**src/rtl/crc_pkg.sv**
```systemverilog
// Shared CRC-8 constants, receiver state encoding and codeword sizing helper.
package crc_pkg;

    localparam logic [7:0]  CRC_POLY = 8'h07;
    localparam logic [7:0]  CRC_INIT = 8'h00;

    localparam int unsigned CRC_DEF_DATA_WIDTH = 8;
    localparam int unsigned CRC_DEF_CRC_WIDTH  = 8;

    typedef enum logic [1:0] {
        StIdle,
        StShift,
        StHold
    } rx_state_e;

    function automatic int unsigned codeword_width(input int unsigned data_w,
                                                   input int unsigned crc_w);
        return data_w + crc_w;
    endfunction

    localparam int unsigned CRC_DEF_CW_WIDTH =
        codeword_width(CRC_DEF_DATA_WIDTH, CRC_DEF_CRC_WIDTH);

endpackage

```
**src/rtl/crc8_bit_step.sv**
```systemverilog
// One data bit of CRC-8 update: XOR the bit into the MSB, then eight polynomial shifts.
module crc8_bit_step
    import crc_pkg::*;
(
    input  logic [7:0] crc_in,
    input  logic       data_bit,
    output logic [7:0] crc_out
);

    always_comb begin
        crc_out = crc_in ^ {data_bit, 7'b0};
        for (int i = 0; i < 8; i++) begin
            crc_out = crc_out[7] ? ((crc_out << 1) ^ CRC_POLY) : (crc_out << 1);
        end
    end

endmodule

```
**src/rtl/crc_serial_rx.sv**
```systemverilog
// Bit-serial receiver framing LSB-first bits into {crc, data} codewords under valid/ready.
// Inline CRC-8 check is built only when CRC_RX_INLINE_CHECK_EN is defined.
module crc_serial_rx
    import crc_pkg::*;
#(
    parameter int unsigned DATA_WIDTH = CRC_DEF_DATA_WIDTH,
    parameter int unsigned CRC_WIDTH  = CRC_DEF_CRC_WIDTH
) (
    input  logic                             clk,
    input  logic                             rst,
    input  logic                             bit_in,
    input  logic                             bit_valid,
    input  logic                             sof,
    input  logic                             cw_ready,
    input  logic                             clear_flags,
    output logic [DATA_WIDTH+CRC_WIDTH-1:0]  codeword_out,
    output logic                             cw_valid,
    output logic                             crc_ok,
    output logic                             overrun,
    output logic                             frame_abort,
    output logic [15:0]                      frame_count
);

    localparam int unsigned CW_WIDTH  = codeword_width(DATA_WIDTH, CRC_WIDTH);
    localparam int unsigned IDX_WIDTH = $clog2(CW_WIDTH);
    localparam int unsigned CNT_WIDTH = IDX_WIDTH + 1;
    localparam logic [CNT_WIDTH-1:0] LAST_BIT = CNT_WIDTH'(CW_WIDTH - 1);

    rx_state_e             state;
    logic [CNT_WIDTH-1:0]  cnt;
    logic [IDX_WIDTH-1:0]  idx;
    logic                  take_sof;
    logic                  take_bit;
    logic                  last_bit;
    logic                  handshake;
    logic                  ovr_set;
    logic                  abt_set;

    assign idx = cnt[IDX_WIDTH-1:0];

    always_comb begin
        take_sof  = 1'b0;
        take_bit  = 1'b0;
        handshake = 1'b0;
        case (state)
            StIdle:  take_sof = bit_valid & sof;
            StShift: begin
                take_sof = bit_valid & sof;
                take_bit = bit_valid & ~sof;
            end
            StHold: begin
                handshake = cw_ready;
                // A sof coinciding with the handshake starts the next frame without a gap
                take_sof  = cw_ready & bit_valid & sof;
            end
            default: ;
        endcase
    end

    assign last_bit = take_bit && (cnt == LAST_BIT);
    assign ovr_set  = (state == StHold) & ~cw_ready & bit_valid;
    assign abt_set  = (state == StShift) & bit_valid & sof;

    always_ff @(posedge clk) begin
        if (rst) begin
            state        <= StIdle;
            cnt          <= '0;
            codeword_out <= '0;
            cw_valid     <= 1'b0;
            overrun      <= 1'b0;
            frame_abort  <= 1'b0;
            frame_count  <= '0;
        end else begin
            if (handshake) begin
                cw_valid    <= 1'b0;
                frame_count <= frame_count + 16'd1;
                state       <= StIdle;
            end

            if (take_sof) begin
                codeword_out <= {{(CW_WIDTH-1){1'b0}}, bit_in};
                cnt          <= CNT_WIDTH'(1);
                state        <= StShift;
            end else if (take_bit) begin
                codeword_out[idx] <= bit_in;
                if (last_bit) begin
                    cnt      <= '0;
                    cw_valid <= 1'b1;
                    state    <= StHold;
                end else begin
                    cnt <= cnt + 1'b1;
                end
            end

            if (ovr_set)          overrun <= 1'b1;
            else if (clear_flags) overrun <= 1'b0;

            if (abt_set)          frame_abort <= 1'b1;
            else if (clear_flags) frame_abort <= 1'b0;
        end
    end

`ifdef CRC_RX_INLINE_CHECK_EN
    localparam logic [CNT_WIDTH-1:0] DATA_BITS = CNT_WIDTH'(DATA_WIDTH);

    logic [7:0] crc_q;
    logic [7:0] crc_seed;
    logic [7:0] crc_next;
    logic [2:0] crc_idx;
    logic       mismatch_q;
    logic       bit_match;

    assign crc_seed  = take_sof ? CRC_INIT : crc_q;
    assign crc_idx   = 3'(cnt - DATA_BITS);
    assign bit_match = (bit_in == crc_q[crc_idx]);

    crc8_bit_step u_crc_step (
        .crc_in   (crc_seed),
        .data_bit (bit_in),
        .crc_out  (crc_next)
    );

    always_ff @(posedge clk) begin
        if (rst) begin
            crc_q      <= CRC_INIT;
            mismatch_q <= 1'b0;
            crc_ok     <= 1'b0;
        end else begin
            if (take_sof) begin
                crc_q      <= crc_next;
                mismatch_q <= 1'b0;
            end else if (take_bit) begin
                if (cnt < DATA_BITS)  crc_q      <= crc_next;
                else if (!bit_match)  mismatch_q <= 1'b1;
            end

            // Result lands on the same edge that raises cw_valid
            if (last_bit)       crc_ok <= ~mismatch_q & bit_match;
            else if (handshake) crc_ok <= 1'b0;
        end
    end
`else
    assign crc_ok = 1'b0;
`endif

endmodule

```
**config.mk**
```make
export PLATFORM = ihp-sg13g2
export DESIGN_NAME = crc_serial_rx
export DESIGN_NICKNAME = d
export VERILOG_FILES = /design/src/rtl/crc_pkg.sv /design/src/rtl/crc8_bit_step.sv /design/src/rtl/crc_serial_rx.sv
export SDC_FILE = /design/constraint.sdc
export NUM_CORES = 1
export LEC_CHECK = 0
export BUFFER_PORTS_ARGS = -buffer_cell sg13g2_buf_2
export CAP_MARGIN = 20
export CORE_MARGIN = 18
export CORE_UTILIZATION = 40
export DETAILED_ROUTE_END_ITERATION = 12
export GPL_TIMING_DRIVEN = 0
export HOLD_SLACK_MARGIN = 0.03
export PLACE_DENSITY = 0.7
export SLEW_MARGIN = 20
export SYNTH_ARGS = -nofsm -noshare
export SYNTH_HDL_FRONTEND = slang
export SYNTH_SLANG_ARGS = --single-unit
```
**constraint.sdc**
```tcl
create_clock -name clk -period 1.1 [get_ports clk]
set_input_delay 0.22 -clock clk [delete_from_list [all_inputs] [get_ports clk]]
set_output_delay 0.22 -clock clk [all_outputs]
set_load 0.005 [all_outputs]
```
**ihp-sg13g2_excerpts/config.mk**
```make
# Excerpt of ihp-sg13g2/config.mk
# A value set with ?= is a default, which the design's own settings replace.
export DONT_USE_CELLS += \
sg13g2_lgcp_1 \
sg13g2_sighold \
sg13g2_slgcp_1 \
sg13g2_dfrbp_2
export IO_PLACER_V ?= Metal2
export IO_PLACER_H ?= Metal3
export CORE_MARGIN ?= 17.5
export PLACE_DENSITY ?= 0.65
export MIN_ROUTING_LAYER    ?= Metal2
export MAX_ROUTING_LAYER    ?= Metal5
```
**ihp-sg13g2_excerpts/tech.lef**
```lef
# Excerpt of ihp-sg13g2/lef/sg13g2_tech.lef
LAYER Metal2
  TYPE ROUTING ;
  DIRECTION VERTICAL ;
  PITCH 0.48 ;
  WIDTH 0.20 ;
END Metal2
LAYER Metal3
  TYPE ROUTING ;
  DIRECTION HORIZONTAL ;
  PITCH 0.42 ;
  WIDTH 0.20 ;
END Metal3
LAYER Metal4
  TYPE ROUTING ;
  DIRECTION VERTICAL ;
  PITCH 0.48 ;
  WIDTH 0.20 ;
END Metal4
LAYER Metal5
  TYPE ROUTING ;
  DIRECTION HORIZONTAL ;
  PITCH 0.42 ;
  WIDTH 0.20 ;
END Metal5
# Excerpt of ihp-sg13g2/lef/sg13g2_stdcell.lef
SITE CoreSite
  CLASS CORE ;
  SIZE 0.48 BY 3.78 ;
END CoreSite
```
**ihp-sg13g2_excerpts/setRC.tcl**
```tcl
# Excerpt of ihp-sg13g2/setRC.tcl
# Resistance in kohm and capacitance in pF, per um of wire. Final timing uses extracted values instead.
set_layer_rc -layer Metal2 -resistance 2.53519E-03 -capacitance 1.69121E-04
set_layer_rc -layer Metal3 -resistance 1.54329E-03 -capacitance 1.82832E-04
set_layer_rc -layer Metal4 -resistance 6.31424E-04 -capacitance 1.66454E-04
set_layer_rc -layer Metal5 -resistance 6.84051E-04 -capacitance 8.57431E-05
set_wire_rc -signal -resistance 2.07259E-03 -capacitance 1.73072E-04
set_wire_rc -clock -resistance 2.48603E-03 -capacitance 1.44812E-04
```
**ihp-sg13g2_excerpts/cells.lib**
```liberty
/* An excerpt, not the whole library; the values are those that the flow read. It holds, for a
   selection of cell families, the type with the most total area after synthesis. Some cells of the
   worst setup path after synthesis are included. Delay tables are given for some arcs of that path,
   cut to the rows and columns near its slews and loads. Of an arc's conditions, only those that set
   its delay on the path are kept. Everything else is left out. */
/* ihp-sg13g2/lib/sg13g2_stdcell_typ_1p20V_25C.lib */
library (sg13g2_stdcell_typ_1p20V_25C) {
  delay_model : table_lookup;
  capacitive_load_unit (1,pf);
  leakage_power_unit : "1pW";
  time_unit : "1ns";
  voltage_unit : "1V";
  input_threshold_pct_fall : 50;
  input_threshold_pct_rise : 50;
  nom_temperature : 25;
  nom_voltage : 1.2;
  output_threshold_pct_fall : 50;
  output_threshold_pct_rise : 50;
  slew_lower_threshold_pct_fall : 20;
  slew_lower_threshold_pct_rise : 20;
  slew_upper_threshold_pct_fall : 80;
  slew_upper_threshold_pct_rise : 80;
  operating_conditions (sg13g2_stdcell_typ_1p20V_25C) {
    process : 1;
    temperature : 25;
    voltage : 1.2;
  }
  lu_table_template (TIMING_DELAY_7x7ds1) {
    variable_1 : input_net_transition;
    variable_2 : total_output_net_capacitance;
  }
  cell (sg13g2_a21oi_1) {
    area : 9.072;
    cell_leakage_power : 114.477;
    pin (Y) {
      direction : "output";
      function : "!((A1*A2)+B1)";
    }
    pin (A1) {
      direction : "input";
      capacitance : 0.00301392;
    }
    pin (A2) {
      direction : "input";
      capacitance : 0.00304949;
    }
    pin (B1) {
      direction : "input";
      capacitance : 0.00287829;
    }
  }
  cell (sg13g2_buf_4) {
    area : 14.5152;
    pin (X) {
      direction : "output";
      function : "A";
      timing () {
        related_pin : "A";
        timing_sense : positive_unate;
        timing_type : combinational;
        cell_fall (TIMING_DELAY_7x7ds1) {
          index_1 ("0.0186, 0.0966, 0.174");
          index_2 ("0.001, 0.0936, 0.156");
          values ( \
            "0.0624446, 0.126646, 0.162059", \
            "0.0998451, 0.165055, 0.200625", \
            "0.124525, 0.191821, 0.227359" \
          );
        }
      }
    }
    pin (A) {
      direction : "input";
      capacitance : 0.00370215;
    }
  }
  cell (sg13g2_dfrbpq_1) {
    area : 48.9888;
    cell_leakage_power : 510.516;
    pin (Q) {
      direction : "output";
      function : "IQ";
    }
    pin (CLK) {
      direction : "input";
      capacitance : 0.00276968;
    }
    pin (D) {
      direction : "input";
      capacitance : 0.00141962;
    }
    pin (RESET_B) {
      direction : "input";
      capacitance : 0.00508666;
    }
    ff (IQ,IQN) {
      clear : "RESET_B'";
      clocked_on : "CLK";
      next_state : "D";
    }
  }
  cell (sg13g2_mux2_1) {
    area : 18.144;
    cell_leakage_power : 246.339;
    pin (X) {
      direction : "output";
      function : "(!S*A0)+(S*A1)";
      timing () {
        related_pin : "S";
        timing_sense : negative_unate;
        timing_type : combinational;
        when : "(A0 * !A1)";
        cell_fall (TIMING_DELAY_7x7ds1) {
          index_1 ("0.0966, 0.174, 0.3294");
          index_2 ("0.001, 0.0234");
          values ( \
            "0.171992, 0.237997", \
            "0.193266, 0.259153", \
            "0.223782, 0.289763" \
          );
        }
      }
    }
    pin (A0) {
      direction : "input";
      capacitance : 0.00278055;
    }
    pin (A1) {
      direction : "input";
      capacitance : 0.00288461;
    }
    pin (S) {
      direction : "input";
      capacitance : 0.00505031;
    }
  }
  cell (sg13g2_nand3b_1) {
    area : 12.7008;
    pin (Y) {
      direction : "output";
      function : "!(!A_N*B*C)";
      timing () {
        related_pin : "C";
        timing_sense : negative_unate;
        timing_type : combinational;
        cell_fall (TIMING_DELAY_7x7ds1) {
          index_1 ("0.0186, 0.0966, 0.174");
          index_2 ("0.001, 0.0234");
          values ( \
            "0.0602347, 0.196311", \
            "0.0852217, 0.226951", \
            "0.10193, 0.253028" \
          );
        }
      }
    }
    pin (A_N) {
      direction : "input";
      capacitance : 0.00222256;
    }
    pin (B) {
      direction : "input";
      capacitance : 0.00297309;
    }
    pin (C) {
      direction : "input";
      capacitance : 0.00298984;
    }
  }
  cell (sg13g2_nor2_1) {
    area : 7.2576;
    cell_leakage_power : 82.9235;
    pin (Y) {
      direction : "output";
      function : "!(A+B)";
    }
    pin (A) {
      direction : "input";
      capacitance : 0.00304068;
    }
    pin (B) {
      direction : "input";
      capacitance : 0.00291906;
    }
  }
  cell (sg13g2_nor3_1) {
    area : 9.072;
    pin (Y) {
      direction : "output";
      function : "!(A+B+C)";
      timing () {
        related_pin : "B";
        timing_sense : negative_unate;
        timing_type : combinational;
        cell_rise (TIMING_DELAY_7x7ds1) {
          index_1 ("0.0186, 0.0966");
          index_2 ("0.001, 0.0234");
          values ( \
            "0.0713288, 0.270165", \
            "0.0964829, 0.298894" \
          );
        }
      }
    }
    pin (A) {
      direction : "input";
      capacitance : 0.00301098;
    }
    pin (B) {
      direction : "input";
      capacitance : 0.00302226;
    }
    pin (C) {
      direction : "input";
      capacitance : 0.00289876;
    }
  }
  cell (sg13g2_or4_2) {
    area : 16.3296;
    pin (X) {
      direction : "output";
      function : "(A+B+C+D)";
      timing () {
        related_pin : "A";
        timing_sense : positive_unate;
        timing_type : combinational;
        cell_fall (TIMING_DELAY_7x7ds1) {
          index_1 ("0.0186, 0.0966, 0.174");
          index_2 ("0.001, 0.0468");
          values ( \
            "0.231704, 0.337034", \
            "0.257882, 0.363022", \
            "0.277402, 0.382876" \
          );
        }
      }
    }
    pin (A) {
      direction : "input";
      capacitance : 0.00256792;
    }
    pin (B) {
      direction : "input";
      capacitance : 0.00249513;
    }
    pin (C) {
      direction : "input";
      capacitance : 0.0024635;
    }
    pin (D) {
      direction : "input";
      capacitance : 0.00237806;
    }
  }
  cell (sg13g2_xnor2_1) {
    area : 14.5152;
    cell_leakage_power : 194.767;
    pin (Y) {
      direction : "output";
      function : "!(A^B)";
    }
    pin (A) {
      direction : "input";
      capacitance : 0.00562179;
    }
    pin (B) {
      direction : "input";
      capacitance : 0.00508831;
    }
  }
}
```
The excerpt's cells in the synthesized netlist
Instances and area
  dfrbpq_1: number 42, area of all instances 2057.5 um2
  a21oi_1: number 20, area of all instances 181.4 um2
  mux2_1: number 9, area of all instances 163.3 um2
  nor2_1: number 21, area of all instances 152.4 um2
  xnor2_1: number 10, area of all instances 145.2 um2
  nor3_1: number 12, area of all instances 108.9 um2
  nand3b_1: number 4, area of all instances 50.8 um2
  or4_2: number 1, area of all instances 16.3 um2
  buf_4: number 1, area of all instances 14.5 um2
  types not in the excerpt (20): number 108, area of all instances 1007.0 um2
  total: number 228, area of all instances 3897.3 um2

Cell delays on the worst setup path before layout
OpenSTA, ideal clock, no wires.
Launch
  path kind: in2reg
  arrival at the input port: 0.2200 ns
Arcs
  nand3b_1: timing arc C -> Y, edges rise -> fall, slew at the input 0.0000 ns, fanout 1, load capacitance 0.0036 pF, arc delay 0.0696 ns
  buf_4: timing arc A -> X, edges fall -> fall, slew at the input 0.0627 ns, fanout 9, load capacitance 0.0273 pF, arc delay 0.1020 ns
  or4_2: timing arc A -> X, edges fall -> fall, slew at the input 0.0368 ns, fanout 4, load capacitance 0.0170 pF, arc delay 0.2745 ns
  nor3_1: timing arc B -> Y, edges fall -> rise, slew at the input 0.0760 ns, fanout 1, load capacitance 0.0051 pF, arc delay 0.1267 ns
  mux2_1: timing arc S -> X, edges rise -> fall, slew at the input 0.1171 ns, fanout 1, load capacitance 0.0014 pF, arc delay 0.1789 ns
At the end point
  data arrival time: 0.9717 ns
  required time: 0.9783 ns
  path slack: 0.0066 ns

==> results.txt <==
----------------------------------------------------
[Worst setup path]
  CP startpoint ... state[0]
  CP Capture Point ... codeword_out[4]
  Largest driver fanout on the critical path ... 4
  Capturing element type of the critical path ... flop
  Crit path launch type ... flop
  Cell count of the worst reg-to-reg path ... 8
  Data required time at the worst endpoint ... 1.21 ns
  Setup slack on the worst flop-to-flop path ... -0.12 ns
  Arr. time, crit path ... 1.33 ns
  Critical path type ... flop to flop
  Capture instance of the worst register-to-register path ... codeword_out[4]
  Reg-to-Reg Start ... state[0]

[Layout]
  Final antenna diode count ... 0
  Final cell count without fillers ... 364
  Highest-count cells in the layout ignoring fill and taps ... sg13g2_buf_2 (48), sg13g2_tiehi (42), sg13g2_dfrbpq_1 (39), sg13g2_buf_1 (27), sg13g2_nor2_1 (18)
  Final #Nets ... 367
  Area growth syn-to-layout ... 41.9%
  Filler cell count in the final layout ... 495
  Share of cells above drive strength 1 ... 29.9%
  Register area ... 2060 sq um
  Most common library cell in the layout ignoring fill and taps ... sg13g2_buf_2
  Post-route core utilization ... 59.5%
  Multi-input gate area in the final layout ... 1850 sq um

[STA]
  Final Skew ... 0.00316 ns
  Top achievable clock speed ... 0.822 GHz
  Final Slew Violations ... 0
  Relative slew margins ... 91.5%
  RSZ-0062 raised after global routing ... true
  Worst hold slack across all endpoints ... 0.198 ns
  Transition at the pin with the smallest max-transition slack ... 0.213 ns
  Number of setup violations in the final report ... 16
  Time the worst path needs with I/O delays and setup ... 1.22 ns
  Final setup margin ... -0.116 ns
  Hold Violations, Final ... 0
  Max-fanout violation count ... 0
  Fin crit share ... 111%

[Synthesis]
  Synthesized area divided by synthesized cell count ... 17.1 sq um
  Mux cell area share after synthesis ... 4.19%
  Flip-flop and latch count after synthesis ... 42
  Cell count after synthesis ... 228
  Combinational family with the most area after synthesis ... simple AND/OR/NAND/NOR gates
  Ys Warns ... 1
  Xor/xnor cell area share of the yosys netlist ... 4.10%
  Area share of and/or/nand/nor cells after synthesis ... 26.3%
  Portion of the post-synthesis area used by sequential elements ... 52.8%
  Number of library cell types mapped by synthesis ... 29
  Area share of the largest cell type after synthesis ... 52.8%
  Mapped cell area ... 3900 sq um
  Cell taking the most area after synthesis ... sg13g2_dfrbpq_1
  Fraction of the mapped netlist area in compound gates ... 7.64%
  Cell types with the largest area share after synthesis ... sg13g2_dfrbpq_1 (53%), sg13g2_a21oi_1 (4.7%), sg13g2_mux2_1 (4.2%)

[Outcome]
  Run status ... finished with violations
  Violations in the final reports ... setup timing

[Route]
  DRT iter0 DRCs ... 199
  Antenna Nets Post-Route ... 0
  Post-DR vias/cell ... 5.35
  Wire length on Metal2 ... 4640 microns
  Final WL ... 8210 microns
  Wire length per cell ... 22.6 microns
  Total DRC errors in the routed layout ... 0
  Router iterations before antenna repair ... 4
  WL Metal3 ... 3310 microns
  Via Count ... 1,949
  Metal4 wire len ... 231 microns

[Global route]
  Antenna violations before repair ... 0
  Vias in the first global route ... 1,974
  Global-route wire length before repair ... 12,300 microns
  Largest net degree at the start of global routing ... 9
  Congestion Overflow GR ... 0
  Overall track demand over capacity in global routing ... 6.04%

[Placed design]
  Buffers on Ports ... 40
  RePlAce Congestion ... 0.491
  Placed cell count ... 321
  DP HPWL ... 5500 microns

[Floorplan]
  Number of top-level design ports ... 43
  Area of the core region ... 9300 sq um
  Std cell rows ... 25
  Number of well taps ... 0
  Die X ... 135 microns
  Initial cell density of the core ... 41.9%
  Height of the die ... 135 microns
  Area enclosed by the die boundary ... 18,100 sq um

[CTS]
  Clock transition at the register clock pins on the worst setup and hold paths after CTS ... 0.05 ns
  Number of H-tree levels ... 3
  CTS tree ... built
  Clock latency of the later-clocked register in the worst-skew pair ... 0.23 ns
  Root Driver ... sg13g2_buf_4
  Clock buffers created by TritonCTS ... 9
  Clock sink count ... 42
  Max clock buf depth ... 2
  Quantity of hold-fixing buffers added after cts ... 0

[Power]
  Total design power ... 2900 uW
  Worst-case vdd ir drop ... 5.12 mV
  Areal power density over the cells ... 524 nW/um^2
  LEAKAGE ... 0.266 uW

[Job]
  Maximum capacitance violations ... 0

[Worst hold path]
  Class of the most critical hold timing path ... input port to flop

----------------------------------------------------
cells in the mapped netlist:
| library cell | number |
|---|---|
| sg13g2_mux2_1 | 9 |
| sg13g2_a21oi_1 | 20 |
| sg13g2_or2_1 | 1 |
| sg13g2_nor2_1 | 21 |
| sg13g2_nand3b_1 | 4 |
| sg13g2_and4_1 | 1 |
| sg13g2_and2_1 | 7 |
| sg13g2_or4_2 | 1 |
| sg13g2_nand4_1 | 5 |
| sg13g2_nand2b_2 | 1 |
| sg13g2_tiehi | 1 |
| sg13g2_xor2_1 | 1 |
| sg13g2_buf_4 | 1 |
| sg13g2_nor4_1 | 10 |
| sg13g2_nand2b_1 | 12 |
| sg13g2_dfrbpq_1 | 42 |
| sg13g2_nand2_1 | 13 |
| sg13g2_buf_1 | 12 |
| sg13g2_inv_1 | 10 |
| sg13g2_tielo | 1 |
| sg13g2_or3_1 | 7 |
| sg13g2_or4_1 | 4 |
| sg13g2_xnor2_1 | 10 |
| sg13g2_nor3_1 | 12 |
| sg13g2_a21o_1 | 2 |
| sg13g2_o21ai_1 | 10 |
| sg13g2_nor2b_1 | 3 |
| sg13g2_buf_8 | 1 |
| sg13g2_nand3_1 | 6 |
flip-flops by register name, summed over array words and instances (netlist names):
signal	count
codeword_out	16
frame_count	16
cnt	5
state	2
cw_valid	1
frame_abort	1
overrun	1
logic make-up (layout without fill, tap and decap cells):
| logic type | Yosys count | in the layout |
|---|---|---|
| AOI/OAI and AO/OA | 32 | 32 |
| xor gates and xnor gates | 11 | 11 |
| buffers and inverters | 24 | 119 |
| DFF | 42 | 42 |
| muxes | 9 | 9 |
| other | 2 | 43 |
| and+or+nand+nor | 108 | 108 |
layer usage:
layer / share of wire [%] / up-vias / global-route usage (%)
Metal5: 0.38 / - / 0
Metal4: 2.8 / 4 / 0
Metal3: 40 / 48 / 9.05
Metal2: 57 / 850 / 15.9
Metal1: - / 1047 / -
through the flow:
step           area (sq um)  setup WS (ns)  TNS [ns]
2_1_floorplan          4190        0.00660         0
3_3_place_gp           4560         -0.147     -1.86
3_5_place_dp           4640         -0.443     -5.01
4_1_cts                5200        -0.0903    -0.621
5_1_grt                5530         -0.168     -2.16
6_report               5530         -0.116    -0.790
cell type report:
class / count / share of cell area [%]
clock inverter: 6 / 0.590
multi-input combinational: 160 / 33.4
clock buffer: 9 / 2.36
timing repair buffer: 82 / 17.3
tie: 43 / 5.64
sequential: 42 / 37.3
inverter: 10 / 0.984
buffer: 12 / 2.36
power by group:
part	internal (uW)	total [uW]	switching [uW]
Combinational	62.4	146	83.9
Clock	317	677	360
Sequential	2070	2080	6.16
Total	2450	2900	450
repair_timing:
| item | 4_1_cts | 5_1_grt |
|---|---|---|
| resized for setup | 39 | 38 |
| setup buffers | 17 | 16 |
| endpoints found under the setup margin | 30 | 32 |
| pin swaps | 16 | 39 |
worst min-delay path by stage:
stage	startpoint	endpoint	slack, ns	cells past startpoint
after floorplan	cnt[4]	cnt[4]	0.25	2
after global placement	cnt[4]	cnt[4]	0.27	2
after detailed placement	cnt[4]	cnt[4]	0.27	2
after CTS	bit_valid	overrun	0.20	3
after global routing	clear_flags	overrun	0.21	3
final	bit_valid	overrun	0.20	3
critical path, stage by stage, from the launching register on:
cell,delay (ns)
sg13g2_dfrbpq_2,0.19
sg13g2_buf_2,0.07
sg13g2_nand3b_1,0.12
sg13g2_buf_2,0.12
sg13g2_buf_1,0.07
sg13g2_or4_1,0.27
sg13g2_buf_1,0.10
sg13g2_o21ai_1,0.10
sg13g2_a21oi_1,0.08
(Power assumes the default switching activity.)
